[src/rtl/mem_arbiter.sv]
// mem_arbiter: two-port round-robin arbiter for a shared single-port
// synchronous memory with 1-cycle registered read data.
// Port A is instruction fetch, port B is load/store. Grant is combinational.
// The owner of each read is tagged in a register so that the response
// returns to the port that issued it.
// Optional build macro MEM_ARB_PERF_EN adds saturating performance counters
// (a_grant_cnt, b_grant_cnt, conflict_cnt).
module mem_arbiter #(
    parameter int ADDR_WIDTH = 6,
    parameter int DATA_WIDTH = 16,
    parameter int CNT_WIDTH  = 16
) (
    input  logic                  clk,
    input  logic                  rst_n,
    input  logic                  a_req,
    input  logic                  a_we,
    input  logic [ADDR_WIDTH-1:0] a_addr,
    input  logic [DATA_WIDTH-1:0] a_wdata,
    output logic                  a_ack,
    output logic                  a_rvalid,
    output logic [DATA_WIDTH-1:0] a_rdata,
    input  logic                  b_req,
    input  logic                  b_we,
    input  logic [ADDR_WIDTH-1:0] b_addr,
    input  logic [DATA_WIDTH-1:0] b_wdata,
    output logic                  b_ack,
    output logic                  b_rvalid,
    output logic [DATA_WIDTH-1:0] b_rdata,
    output logic                  mem_we,
    output logic [ADDR_WIDTH-1:0] mem_addr,
    output logic [DATA_WIDTH-1:0] mem_data,
    input  logic [DATA_WIDTH-1:0] mem_out
`ifdef MEM_ARB_PERF_EN
    ,
    output logic [CNT_WIDTH-1:0]  a_grant_cnt,
    output logic [CNT_WIDTH-1:0]  b_grant_cnt,
    output logic [CNT_WIDTH-1:0]  conflict_cnt
`endif
);

    typedef enum logic [1:0] {
        OWNER_NONE = 2'd0,
        OWNER_A    = 2'd1,
        OWNER_B    = 2'd2
    } owner_e;

    typedef enum logic {
        LAST_A = 1'b0,
        LAST_B = 1'b1
    } last_e;

    logic                  grant_a_s;
    logic                  grant_b_s;
    last_e                 last_grant_r;
    owner_e                rd_owner_r;
    logic [ADDR_WIDTH-1:0] addr_hold_r;
    logic [DATA_WIDTH-1:0] data_hold_r;

    // Round-robin grant; nothing is granted while reset is asserted.
    always_comb begin
        grant_a_s = 1'b0;
        grant_b_s = 1'b0;
        if (!rst_n) begin
            grant_a_s = 1'b0;
            grant_b_s = 1'b0;
        end else if (a_req && b_req) begin
            if (last_grant_r == LAST_B) begin
                grant_a_s = 1'b1;
            end else begin
                grant_b_s = 1'b1;
            end
        end else if (a_req) begin
            grant_a_s = 1'b1;
        end else if (b_req) begin
            grant_b_s = 1'b1;
        end else begin
            grant_a_s = 1'b0;
            grant_b_s = 1'b0;
        end
    end

    // Memory bus mux; idle cycles replay the last granted address/data.
    always_comb begin
        mem_we   = 1'b0;
        mem_addr = addr_hold_r;
        mem_data = data_hold_r;
        if (grant_a_s) begin
            mem_we   = a_we;
            mem_addr = a_addr;
            mem_data = a_wdata;
        end else if (grant_b_s) begin
            mem_we   = b_we;
            mem_addr = b_addr;
            mem_data = b_wdata;
        end else begin
            mem_we   = 1'b0;
            mem_addr = addr_hold_r;
            mem_data = data_hold_r;
        end
    end

    assign a_ack    = grant_a_s;
    assign b_ack    = grant_b_s;
    assign a_rdata  = mem_out;
    assign b_rdata  = mem_out;
    assign a_rvalid = (rd_owner_r == OWNER_A);
    assign b_rvalid = (rd_owner_r == OWNER_B);

    // Arbitration history, bus hold registers and read-response owner tag.
    always_ff @(posedge clk or negedge rst_n) begin
        if (!rst_n) begin
            last_grant_r <= LAST_B;
            rd_owner_r   <= OWNER_NONE;
            addr_hold_r  <= {ADDR_WIDTH{1'b0}};
            data_hold_r  <= {DATA_WIDTH{1'b0}};
        end else begin
            if (grant_a_s) begin
                last_grant_r <= LAST_A;
            end else if (grant_b_s) begin
                last_grant_r <= LAST_B;
            end
            if (grant_a_s || grant_b_s) begin
                addr_hold_r <= mem_addr;
                data_hold_r <= mem_data;
            end
            if (grant_a_s && !a_we) begin
                rd_owner_r <= OWNER_A;
            end else if (grant_b_s && !b_we) begin
                rd_owner_r <= OWNER_B;
            end else begin
                rd_owner_r <= OWNER_NONE;
            end
        end
    end

`ifdef MEM_ARB_PERF_EN
    localparam logic [CNT_WIDTH-1:0] CNT_MAX = {CNT_WIDTH{1'b1}};
    localparam logic [CNT_WIDTH-1:0] CNT_ONE = {{(CNT_WIDTH-1){1'b0}}, 1'b1};

    // Saturating grant and conflict counters.
    always_ff @(posedge clk or negedge rst_n) begin
        if (!rst_n) begin
            a_grant_cnt  <= {CNT_WIDTH{1'b0}};
            b_grant_cnt  <= {CNT_WIDTH{1'b0}};
            conflict_cnt <= {CNT_WIDTH{1'b0}};
        end else begin
            if (grant_a_s && (a_grant_cnt != CNT_MAX)) begin
                a_grant_cnt <= a_grant_cnt + CNT_ONE;
            end
            if (grant_b_s && (b_grant_cnt != CNT_MAX)) begin
                b_grant_cnt <= b_grant_cnt + CNT_ONE;
            end
            if (a_req && b_req && (conflict_cnt != CNT_MAX)) begin
                conflict_cnt <= conflict_cnt + CNT_ONE;
            end
        end
    end
`endif

endmodule
[config.mk]
export PLATFORM = asap7
export DESIGN_NAME = mem_arbiter
export DESIGN_NICKNAME = d
export VERILOG_FILES = /design/src/rtl/mem_arbiter.sv
export SDC_FILE = /design/constraint.sdc
export NUM_CORES = 1
export LEC_CHECK = 0
export BUFFER_PORTS_ARGS = -buffer_cell BUFx2_ASAP7_75t_R
export CAP_MARGIN = 15
export CORE_AREA = 0.5 0.5 12.1 12.3
export CORNER = TC
export DETAILED_ROUTE_END_ITERATION = 6
export DIE_AREA = 0 0 12.6 12.8
export GPL_TIMING_DRIVEN = 0
export SYNTH_ARGS = -nofsm -noshare
export SYNTH_HDL_FRONTEND = slang
export SYNTH_SLANG_ARGS = --single-unit
[constraint.sdc]
# times in ps, capacitances in fF
create_clock -name clk -period 300 [get_ports clk]
set_input_delay 60 -clock clk [delete_from_list [all_inputs] [get_ports clk]]
set_output_delay 60 -clock clk [all_outputs]
set_load 5 [all_outputs]
Word level (Yosys, flattened, before mapping) --
Index checks and enable logic that the tools add are counted.
Storage, ports and cells: input bits 66, register bits 25, word-level logic and storage cells 32, output and inout port bits 59
Cells by class: reductions and logical operators 7, eq/ne operators 2, mux-type cells 19
Operators with widths (count):
- two-way mux 16 bit | 2
- two-way mux 1 bit | 13
- two-way mux 6 bit | 2
- two-way mux 2 bit | 2
- logical AND 1 bit | 3
- == test 2 x 1 -> 1 bit, second input constant | 1
- == test 2 bit, second input constant | 1
- logical NOT 1 bit | 2
- nonzero test 2 bit | 1
- logical OR 1 bit | 1

Logic depth before layout (Yosys ltp) --
Gate-level depths: netlist (run 1).
word-level depth 7, gate-level depth with buffers 6, gate-level depth less buffers 5

Worst setup path after synthesis (run 1) --
No wires, ideal clock.
path kind register to output, start point register last_grant_r, end point output mem_addr[0], slack 21.7 ps, cell stages (with the launch flop) 6, data required time 240.0 ps, path buffers 1, arrival 218.3 ps, path through DFFASRHQNx1 -> OAI21x1 -> INVx5 -> BUFx12f -> NOR2x1 -> OA31x2
Between the ends: cells in the longest elaborated chain, start to end 5, elaborated cells on any way between the ends 8, those cells by class mux: 8
Ends and longest elaborated chain:
- start: declaration | line 54 | last_e last_grant_r;
- start signal: assignment | line 112 | last_grant_r <= LAST_B;
- start signal: assignment | line 118 | last_grant_r <= LAST_A;
- start signal: assignment | line 120 | last_grant_r <= LAST_B;
- two-way mux 1 bit | line 67 | if (last_grant_r == LAST_B) begin
- two-way mux 1 bit | line 66 | end else if (a_req && b_req) begin
- two-way mux 1 bit | line 63 | if (!rst_n) begin
- via b_ack | line 26 | output logic b_ack,
- two-way mux 6 bit | line 91 | end else if (grant_b_s) begin
- two-way mux 6 bit | line 87 | if (grant_a_s) begin
- end: declaration | line 30 | output logic [ADDR_WIDTH-1:0] mem_addr,
The timed path passes the listed nets, and every way through them passes these cells.

Worst setup path after layout (run 1) --
start point register last_grant_r, end point output mem_data[3]
Between the ends: cells in the longest elaborated chain, start to end 5, elaborated cells on any way between the ends 8, those cells by class mux: 8
Ends and longest elaborated chain:
- two-way mux 1 bit | line 67
- two-way mux 1 bit | line 66
- two-way mux 1 bit | line 63
- two-way mux 16 bit | line 91
- two-way mux 16 bit (*) | line 87
- end: declaration | line 31 | output logic [DATA_WIDTH-1:0] mem_data,
Every way passes the cells marked *; elsewhere a longest branch is shown, timed or not.

==> impl_metrics.yaml, run 1 <==
yosys:
  ys.warnings.count: 1
  synth_cells: 196
  synth_comb_area_leader: "compound AO/OA/AOI/OAI gates"
  yosysSeqAreaShare: 0.302
  avgSynthCellArea_um2: 0.160
  post-synth-top-area-fraction: 0.302
  synth_xor_area_frac: 0
  synth_compound_area_frac: 0.324
  syn_area_um2: 31.3
  yosys-top-cells-area: "DFFASRHQNx1 30%, OA31x2 28%, AND2x4 8.8%"
  synth-simple-area-share: 0.225
  synth_fa_ha_area_frac: 0
  ys_types: 22
  ys_ff_latch: 25
  post-synth-top-area-cell: "DFFASRHQNx1"
worst_setup_path:
  rr_startpoint: "last_grant_r$_DFFE_PN1P_"
  critPathTopFamily: "buffers and inverters"
  cp_slowest_cell: "DFFASRHQNx1"
  cp-end-kind: "output port"
  crit_type: "register to output port"
  startpoint_type: "register"
  cpPeakStageDelay_ps: 71
  timing.critical_path.buf_inv: 3
  cp.required_ps: 240
  critPathMaxFanout: 10
  cp_cell_sequence: "AO21x1 > BUFx6f > BUFx12f > OR2x2 > OA31x2 > BUFx3"
  cp-startpoint: "last_grant_r$_DFFE_PN1P_"
  cp_data_arrival_time_ps: 281
pwr:
  combPwrFrac: 0.599
  p_int_uw: 271
  power_frac_clock: 0.122
  netSwitchingFraction: 0.374
  p_sw_uw: 162
  leakage_uw: 0.0421
  p_seq_frac: 0.279
  max-vdd-ir-drop_v: 0.00160
  power.total_uw: 433
  power_per_cell_area_nw_per_um2: 9030
drt:
  wl_per_cell_um: 1.65
  ant_nets: 0
  routed_wl_um: 720
  num_vias: 2392
  route.m4.wl_um: 50
  wl_m3_um: 334
  drt_iter0_markers: 34
  dr.pass1.iters: 2
  wl_m2_um: 286
  drc: 0
  via_per_inst: 5.47
timing:
  setup_violations: 23
  worstMarginPinSlew_ps: 111
  min_period_ps: 341
  slew_viol_final: 0
  rsz0062_at_grt: "true"
  layout_setup_ws_ps: -41.4
  clock.fmax_ghz: 2.93
  hold_viol: 0
  relSlewSlack: 0.654
  fin_crit_sh: 1.14
  skew_ps: 2.24
global_routing:
  grt_pass1_vias: 2443
  grt_max_degree: 25
  grtUsageTotal: 0.0533
  grt_overflow: 0
  grt_pass1_wl_mm: 1.09
layout:
  drive_gt1_frac: 0.761
  diodes: 0
  mostFrequentLayoutCell: "BUFx2"
  n_fill_cell: 615
  instances_no_fill: 437
  fin_area_um2: 47.9
  nets: 418
  layout_common_cells: "117 x BUFx2, 40 x OA31x2, 25 x DFFASRHQNx1, 25 x TIEHIx1, 23 x BUFx6f"
  syn2layout_area_growth_pct: 52.9
clock_tree:
  path_clk_slew_ps: 27
  cts_buffer_depth: 2
  root_buffer: "BUFx4"
  tritoncts: "done"
  cts_sinks: 25
  htree_levels: 1
  insertion_delay_ps: 54
  cts_made_buffers: 3
flow_run:
  maxCapViolations: 0
placed_design:
  post_dp_cell_area_um2: 42.8
  place.gp.congestion: 0.538
  hpwl_um: 525
  placed_cells: 414
  portBuffers: 108
run_status:
  violations: "setup timing"
  status: "finished, violations left"
die:
  core-area_um2: 134
  die_h_um: 12.8
  die_w_um: 12.6
  die_area_um2: 161
  ios: 125
  floorplan.rows: 43
  start_util: 0.234
min_path:
  hold_path.class: "primary input to async pin"
cell type report:
| class | count | area (um2) | area share |
|---|---|---|---|
| clock buffer | 4 | 0.379 | 0.00791 |
| sequential | 25 | 9.48 | 0.198 |
| tie | 25 | 1.09 | 0.0228 |
| inverter | 6 | 0.452 | 0.00943 |
| tap | 86 | 2.51 | 0.0523 |
| multi-input combinational | 121 | 17.5 | 0.366 |
| buffer | 43 | 4.93 | 0.103 |
| timing repair buffer | 127 | 11.5 | 0.241 |
metal layers:
| metal | up-vias | share of wire | global-route usage |
|---|---|---|---|
| M7 | - | 0 | 0 |
| M6 | 0 | 0 | 0 |
| M5 | 0 | 0.067 | 0.0229 |
| M4 | 79 | 0.069 | 0.0147 |
| M3 | 153 | 0.46 | 0.105 |
| M2 | 1242 | 0.40 | 0.118 |
| M1 | 918 | - | - |
flip-flops by register name, indices dropped and copies added (netlist names):
name and count:
data_hold_r 16, rd_owner_r 2, last_grant_r 1, addr_hold_r 6
kinds of logic (layout without fill, tap and decap cells):
group,Yosys count,in the layout
DFF,25,25
AOI/OAI and AO/OA,53,53
other,1,25
buffers and inverters,49,180
and+or+nand+nor,68,68
cells in the mapped netlist:
| library cell | count |
|---|---|
| AND2x2 | 3 |
| INVx4 | 1 |
| BUFx6f | 3 |
| AND2x4 | 19 |
| AO22x1 | 1 |
| NOR2x1 | 25 |
| BUFx2 | 32 |
| BUFx3 | 3 |
| AO21x1 | 4 |
| OR2x2 | 20 |
| DFFASRHQNx1 | 25 |
| INVx5 | 1 |
| INVx1 | 3 |
| TIEHIx1 | 1 |
| NAND2x1 | 1 |
| OA31x2 | 40 |
| OA211x2 | 2 |
| INVx3 | 1 |
| OAI21x1 | 1 |
| AOI21x1 | 5 |
| BUFx12f | 4 |
| BUFx4f | 1 |
power by group through the flow:
stage / clock network, uW / logic [uW] / registers [uW]
2_1_floorplan: 0 / 164 / 123
3_3_place_gp: 0 / 215 / 123
3_5_place_dp: 0 / 216 / 123
4_1_cts: 55.5 / 250 / 121
5_1_grt: 59.0 / 268 / 122
6_report: 52.8 / 259 / 121
path summary, 6_finish.rpt:
check,to,slack [ps],cells after the start
setup / recovery,mem_data[3],-41,6
hold / removal,last_grant_r$_DFFE_PN1P_,10,2
setup reg to reg,data_hold_r[10]$_DFFE_PN0P_,44,6
hold reg to reg,addr_hold_r[2]$_DFFE_PN0P_,75,2
max in group asynchronous,addr_hold_r[3]$_DFFE_PN0P_,237,2
min in group clk,rd_owner_r[1]$_DFF_PN0_,12,2
stage by stage:
step                      worst slack (ps)  TNS, ps   util  hold slack (ps)
after floorplan                       21.7        0      -             33.3
after global placement               -87.9    -2336  0.319             73.5
after detailed placement             -90.5    -2431  0.319             75.2
after CTS                            -42.2     -895  0.345             9.71
after global routing                 -52.4    -1125  0.357             7.80
final                                -41.4     -865  0.357             10.4
what timing repair did:
action,in CTS,in global routing
endpoints found under the hold margin,24,0
gates resized for setup,71,23
setup buffers,6,11
pin swaps,2,2
setup endpoints to repair,25,25
cloned,1,1
hold buffers,2,0
Note: power is estimated with default switching activity, not from simulation.
==> run 2: changes to the inputs <==
- ABC_AREA: unset -> 1
- CORE_AREA: 0.5 0.5 12.1 12.3 -> 0.5 0.5 11.7 11.9
- DIE_AREA: 0 0 12.6 12.8 -> 0 0 12.2 12.4
==> run 2 against run 1 <==
Effect of this change:
- the flow still finishes with violations (setup timing)
- global-route usage rose by 0.32 points
- synthesized cell count is 12% higher
- fmax rose by 0.48%
- first-iteration DRC count shrank 62%
==> impl_metrics.yaml, run 2 <==
yosys:
  synth_cells: 219
  post-synth-top-area-cell: "DFFASRHQNx1"
  ys_types: 19
  syn_area_um2: 29.3
  synth_async_sr_flop_share: 1.00
  synth_most_common_cell: "AOI21x1"
  synth_commonest_cells: "67 x AOI21x1, 36 x BUFx2, 25 x DFFASRHQNx1, 25 x INVx1"
  yosys-top-cells-area: "DFFASRHQNx1 32%, AOI21x1 27%, NOR2x2 11%"
  avgSynthCellArea_um2: 0.134
  ys.warnings.count: 1
  post-synth-top-area-fraction: 0.324
  ys.flop_type: "DFFASRHQNx1"
  yosysSeqAreaShare: 0.324
  ys_ff_latch: 25
timing:
  min_period_ps: 340
  layout_setup_ws_ps: -39.8
  worstMarginPinSlew_ps: 83.9
  whs_ps: 11.4
  clock.fmax_ghz: 2.94
  slew_viol_final: 0
  rsz0062_at_grt: "true"
  hold_viol: 0
  setup_violations: 24
  skew_ps: 2.59
  relSlewSlack: 0.738
  finalSetupTns_ps: -873
  fin_crit_sh: 1.13
clock_tree:
  hold_buffers: 0
  tritoncts: "done"
  insertion_delay_ps: 54
  cts_made_buffers: 3
  root_buffer: "BUFx4"
  cts_buffer_depth: 2
  path_clk_slew_ps: 28
  cts_sinks: 25
  htree_levels: 1
worst_setup_path:
  startpoint_type: "register"
  cp-end-kind: "output port"
  ff2ff_path_depth: 8
  critPathMaxFanout: 5
  timing.critical_path.buf_inv: 3
  cp_slowest_cell: "DFFASRHQNx1"
  cp_cell_sequence: "BUFx3 > NOR2x2 > NOR2x2 > BUFx6f > AOI21x1 > AOI21x1 > BUFx3"
  timing.reg2reg.setup_slack_ps: 58
  critPathTopFamily: "buffers and inverters"
  rr_startpoint: "last_grant_r$_DFFE_PN1P_"
  cp-startpoint: "last_grant_r$_DFFE_PN1P_"
  rr_endpoint: "data_hold_r[8]$_DFFE_PN0P_"
  cp_data_arrival_time_ps: 280
  crit_type: "register to output port"
  crit_path_end: "mem_data[13]"
  cp.depth: 7
  cpPeakStageDelay_ps: 68
  cp.required_ps: 240
die:
  die_area_um2: 151
  die_h_um: 12.4
  start_util: 0.232
  core-area_um2: 126
  die_w_um: 12.2
  floorplan.rows: 42
  ios: 125
layout:
  diodes: 0
  instances_no_fill: 476
  drive_gt1_frac: 0.564
  largest_reg_flops: 16
  top_regs: "data_hold_r: 16 flops, addr_hold_r: 6 flops, rd_owner_r: 2 flops"
  syn2layout_area_growth_pct: 53.8
  top_register: "data_hold_r"
  mostFrequentLayoutCell: "BUFx2"
  layout_common_cells: "119 x BUFx2, 67 x AOI21x1, 57 x BUFx3"
  nets: 459
drt:
  ant_nets: 0
  dr.pass1.iters: 2
  drt_iter0_markers: 13
  via_per_inst: 5.31
  num_vias: 2528
  drc: 0
  routed_wl_um: 712
  wl_per_cell_um: 1.50
pwr:
  p_int_uw: 221
  netSwitchingFraction: 0.433
  leakage_uw: 0.0357
  power_per_cell_area_nw_per_um2: 8670
  combPwrFrac: 0.577
  p_seq_frac: 0.286
  power_frac_clock: 0.137
  max-vdd-ir-drop_v: 0.00249
  p_sw_uw: 169
placed_design:
  hpwl_um: 530
  portBuffers: 108
  placed_cells: 435
  place.gp.congestion: 0.528
global_routing:
  grt_max_degree: 28
  grtUsageTotal: 0.0564
  grt_pass1_vias: 2463
  grt_pass1_wl_mm: 1.10
  grt_overflow: 0
flow_run:
  maxCapViolations: 0
run_status:
  status: "finished, violations left"
  violations: "setup timing"
min_path:
  hold_path.class: "primary input to async pin"
==> run 2: what timing repair did <==
action	4_1_cts	5_1_grt
resized for setup	34	7
setup buffers	20	14
pin swaps	12	15
gates cloned	1	2
endpoints found under the setup margin	25	25
==> run 2: through the flow <==
stage	instance area (um2)	setup slack [ps]	total power (uW)	util
floorplan	30.3	29.1	261	-
global placement	40.6	-82.2	313	0.322
detailed placement	40.6	-86.1	314	0.322
CTS	43.5	-43.4	386	0.345
global route	45.0	-51.0	406	0.357
finish	45.0	-39.8	390	0.357
==> run 2: cell families after synthesis <==
group           after synthesis  synth area share
buf+inv                      69             0.166
simple gates                 34             0.151
flops                        25             0.324
other cells                   1           0.00149
compound gates               90             0.358
==> run 2: cell type report <==
class / instances / area, um2
Inverter: 27 / 1.24
Fill cell: 640 / 81.1
Timing Repair Buffer: 145 / 11.8
Buffer: 42 / 3.72
Tap cell: 84 / 2.45
Clock buffer: 4 / 0.379
Sequential cell: 25 / 9.48
Tie cell: 25 / 1.09
Multi-Input combinational cell: 124 / 14.9
==> run 2: worst min-delay path by stage <==
| stage | end | slack [ps] | cells after the start |
|---|---|---|---|
| 2_1_floorplan | last_grant_r$_DFFE_PN1P_ | 33 | 0 |
| 3_3_place_gp | data_hold_r[10]$_DFFE_PN0P_ | 67 | 3 |
| 3_5_place_dp | addr_hold_r[4]$_DFFE_PN0P_ | 68 | 3 |
| 4_1_cts | data_hold_r[11]$_DFFE_PN0P_ | 14 | 1 |
| 5_1_grt | data_hold_r[11]$_DFFE_PN0P_ | 13 | 1 |
| 6_report | rd_owner_r[0]$_DFF_PN0_ | 11 | 1 |
==> run 2: per-layer routing <==
metal	vias to the layer above	GRT usage	routed length [um]
M1	997	-	-
M2	1295	0.122	271
M3	183	0.117	337
M4	53	0.0229	76
M5	0	0.0109	27
M6	0	0	0
M7	-	0	0
==> run 2: worst reg2reg max path: stages (launching register included) <==
cell         delay [ps]
DFFASRHQNx1          68
AND2x4               28
NOR2x2               20
BUFx3                27
BUFx6f               20
AOI21x1              13
BUFx3                20
BUFx3                17
AOI21x1              11
==> run 2: power groups by stage <==
stage	Combinational [uW]	Clock, uW	Sequential [uW]
6_report	225	53.5	112
5_1_grt	235	58.0	112
4_1_cts	219	55.2	112
3_5_place_dp	199	0	115
3_3_place_gp	198	0	115
2_1_floorplan	146	0	114
==> run 3: changes to the inputs <==
- CTS_BUF_LIST: unset -> BUFx4_ASAP7_75t_R
==> run 3 against run 2 <==
Effect of this change:
- the flow still finishes with violations (setup timing)
- sequential cell count unchanged
- hold slack about the same
- via count about the same
- clock power up 4.9%
- final cell count unchanged
- cell area about the same
- global-route usage unchanged
- critical endpoint unchanged
==> impl_metrics.yaml, run 3 (synthesized netlist as in run 2, its figures left out) <==
run_status:
  status: "finished, violations left"
  violations: "setup timing"
layout:
  nets: 459
  drive_gt1_frac: 0.564
  top_regs: "data_hold_r: 16 flops, addr_hold_r: 6 flops, rd_owner_r: 2 flops"
  diodes: 0
  layout_common_cells: "118 x BUFx2, 67 x AOI21x1, 57 x BUFx3"
  top_register: "data_hold_r"
  fin_area_um2: 45.1
  largest_reg_flops: 16
  syn2layout_area_growth_pct: 53.9
  instances_no_fill: 476
  utilization: 0.357
  mostFrequentLayoutCell: "BUFx2"
clock_tree:
  cts_sinks: 25
  cts_made_buffers: 3
  path_clk_slew_ps: 29
  tritoncts: "done"
  root_buffer: "BUFx4"
  insertion_delay_ps: 54
  cts_buffer_depth: 2
  htree_levels: 1
timing:
  fin_crit_sh: 1.13
  min_period_ps: 340
  setup_violations: 24
  hold_viol: 0
  finalSetupTns_ps: -873
  relSlewSlack: 0.737
  slew_viol_final: 0
  layout_setup_ws_ps: -39.8
  clock.fmax_ghz: 2.94
  whs_ps: 11.4
  rsz0062_at_grt: "true"
  worstMarginPinSlew_ps: 84.2
  skew_ps: 2.66
drt:
  via_per_inst: 5.31
  num_vias: 2529
  routed_wl_um: 711
  drc: 0
  ant_nets: 0
  wl_per_cell_um: 1.49
  dr.pass1.iters: 2
  drt_iter0_markers: 13
flow_run:
  maxCapViolations: 0
worst_setup_path:
  rr_startpoint: "last_grant_r$_DFFE_PN1P_"
  crit_type: "register to output port"
  rr_endpoint: "data_hold_r[8]$_DFFE_PN0P_"
  critPathMaxFanout: 5
  ff2ff_path_depth: 8
  cp-end-kind: "output port"
  cp_data_arrival_time_ps: 280
  crit_path_end: "mem_data[13]"
  startpoint_type: "register"
  timing.reg2reg.setup_slack_ps: 58
  cp.required_ps: 240
  cp-startpoint: "last_grant_r$_DFFE_PN1P_"
die:
  core-area_um2: 126
  floorplan.rows: 42
  ios: 125
  die_w_um: 12.2
  start_util: 0.232
  die_h_um: 12.4
  die_area_um2: 151
pwr:
  combPwrFrac: 0.573
  netSwitchingFraction: 0.431
  power_per_cell_area_nw_per_um2: 8720
  p_int_uw: 224
  power_frac_clock: 0.143
  leakage_uw: 0.0357
  p_sw_uw: 169
  max-vdd-ir-drop_v: 0.00251
  p_seq_frac: 0.284
placed_design:
  hpwl_um: 530
  post_dp_cell_area_um2: 40.6
  place.gp.congestion: 0.528
  placed_cells: 435
  portBuffers: 108
min_path:
  hold_path.class: "primary input to async pin"
global_routing:
  grt_overflow: 0
  grtUsageTotal: 0.0564
  grt_pass1_wl_mm: 1.10
  grt_max_degree: 28
  grt_pass1_vias: 2463
==> run 3: changes by cell type in the layout (fill, tap and decap cells not counted) <==
| cell | delta |
|---|---|
| BUFx2 | -1 |
| BUFx4 | +1 |
==> run 3: power groups by stage <==
stage               combinational, uW  sequential (uW)  clock [uW]
CTS                               219              112        58.0
floorplan                         146              114           0
detailed placement                199              115           0
finish                            225              112        56.1
global placement                  198              115           0
global route                      235              112        60.6
==> run 3: cell type report <==
type                            count  area (um2)
Tap cell                           84        2.45
Inverter                           27        1.24
Fill cell                         639        81.1
Clock buffer                        4       0.408
Timing Repair Buffer              145        11.8
Sequential cell                    25        9.48
Tie cell                           25        1.09
Multi-Input combinational cell    124        14.9
Buffer                             42        3.72
==> run 3: stage by stage <==
| stage | setup slack (ps) | power [uW] |
|---|---|---|
| 2_1_floorplan | 29.1 | 261 |
| 3_3_place_gp | -82.2 | 313 |
| 3_5_place_dp | -86.1 | 314 |
| 4_1_cts | -43.5 | 389 |
| 5_1_grt | -51.0 | 408 |
| 6_report | -39.8 | 393 |
==> run 3: critical path, stage by stage, from the launching register on <==
cell and delay [ps]:
DFFASRHQNx1 68, BUFx3 28, NOR2x2 16, NOR2x2 23, BUFx6f 28, AOI21x1 19, AOI21x1 12, BUFx3 26
==> run 3: worst min path at each step <==
stage | to | slack, ps | startpoint | cells after the start
after floorplan | last_grant_r$_DFFE_PN1P_ | 33 | rst_n | 0
after global placement | data_hold_r[10]$_DFFE_PN0P_ | 67 | data_hold_r[10]$_DFFE_PN0P_ | 3
after detailed placement | addr_hold_r[4]$_DFFE_PN0P_ | 68 | addr_hold_r[4]$_DFFE_PN0P_ | 3
after CTS | data_hold_r[11]$_DFFE_PN0P_ | 14 | rst_n | 1
after global routing | data_hold_r[11]$_DFFE_PN0P_ | 13 | rst_n | 1
final | rd_owner_r[0]$_DFF_PN0_ | 11 | rst_n | 1
==> run 3: what timing repair did <==
item                       in CTS  in global routing
setup endpoints to repair      25                 25
setup buffers                  20                 14
gates resized for setup        34                  7
pin swaps                      12                 15
gates cloned                    1                  2
hold buffers                    0                  0
==> run 3: layer usage <==
layer  GRT usage  up-vias  routed length [um]
M7             0        -                   0
M6             0        0                   0
M5        0.0109        0                  27
M4        0.0229       53                  76
M3         0.117      183                 337
M2         0.122     1296                 271
M1             -      997                   -
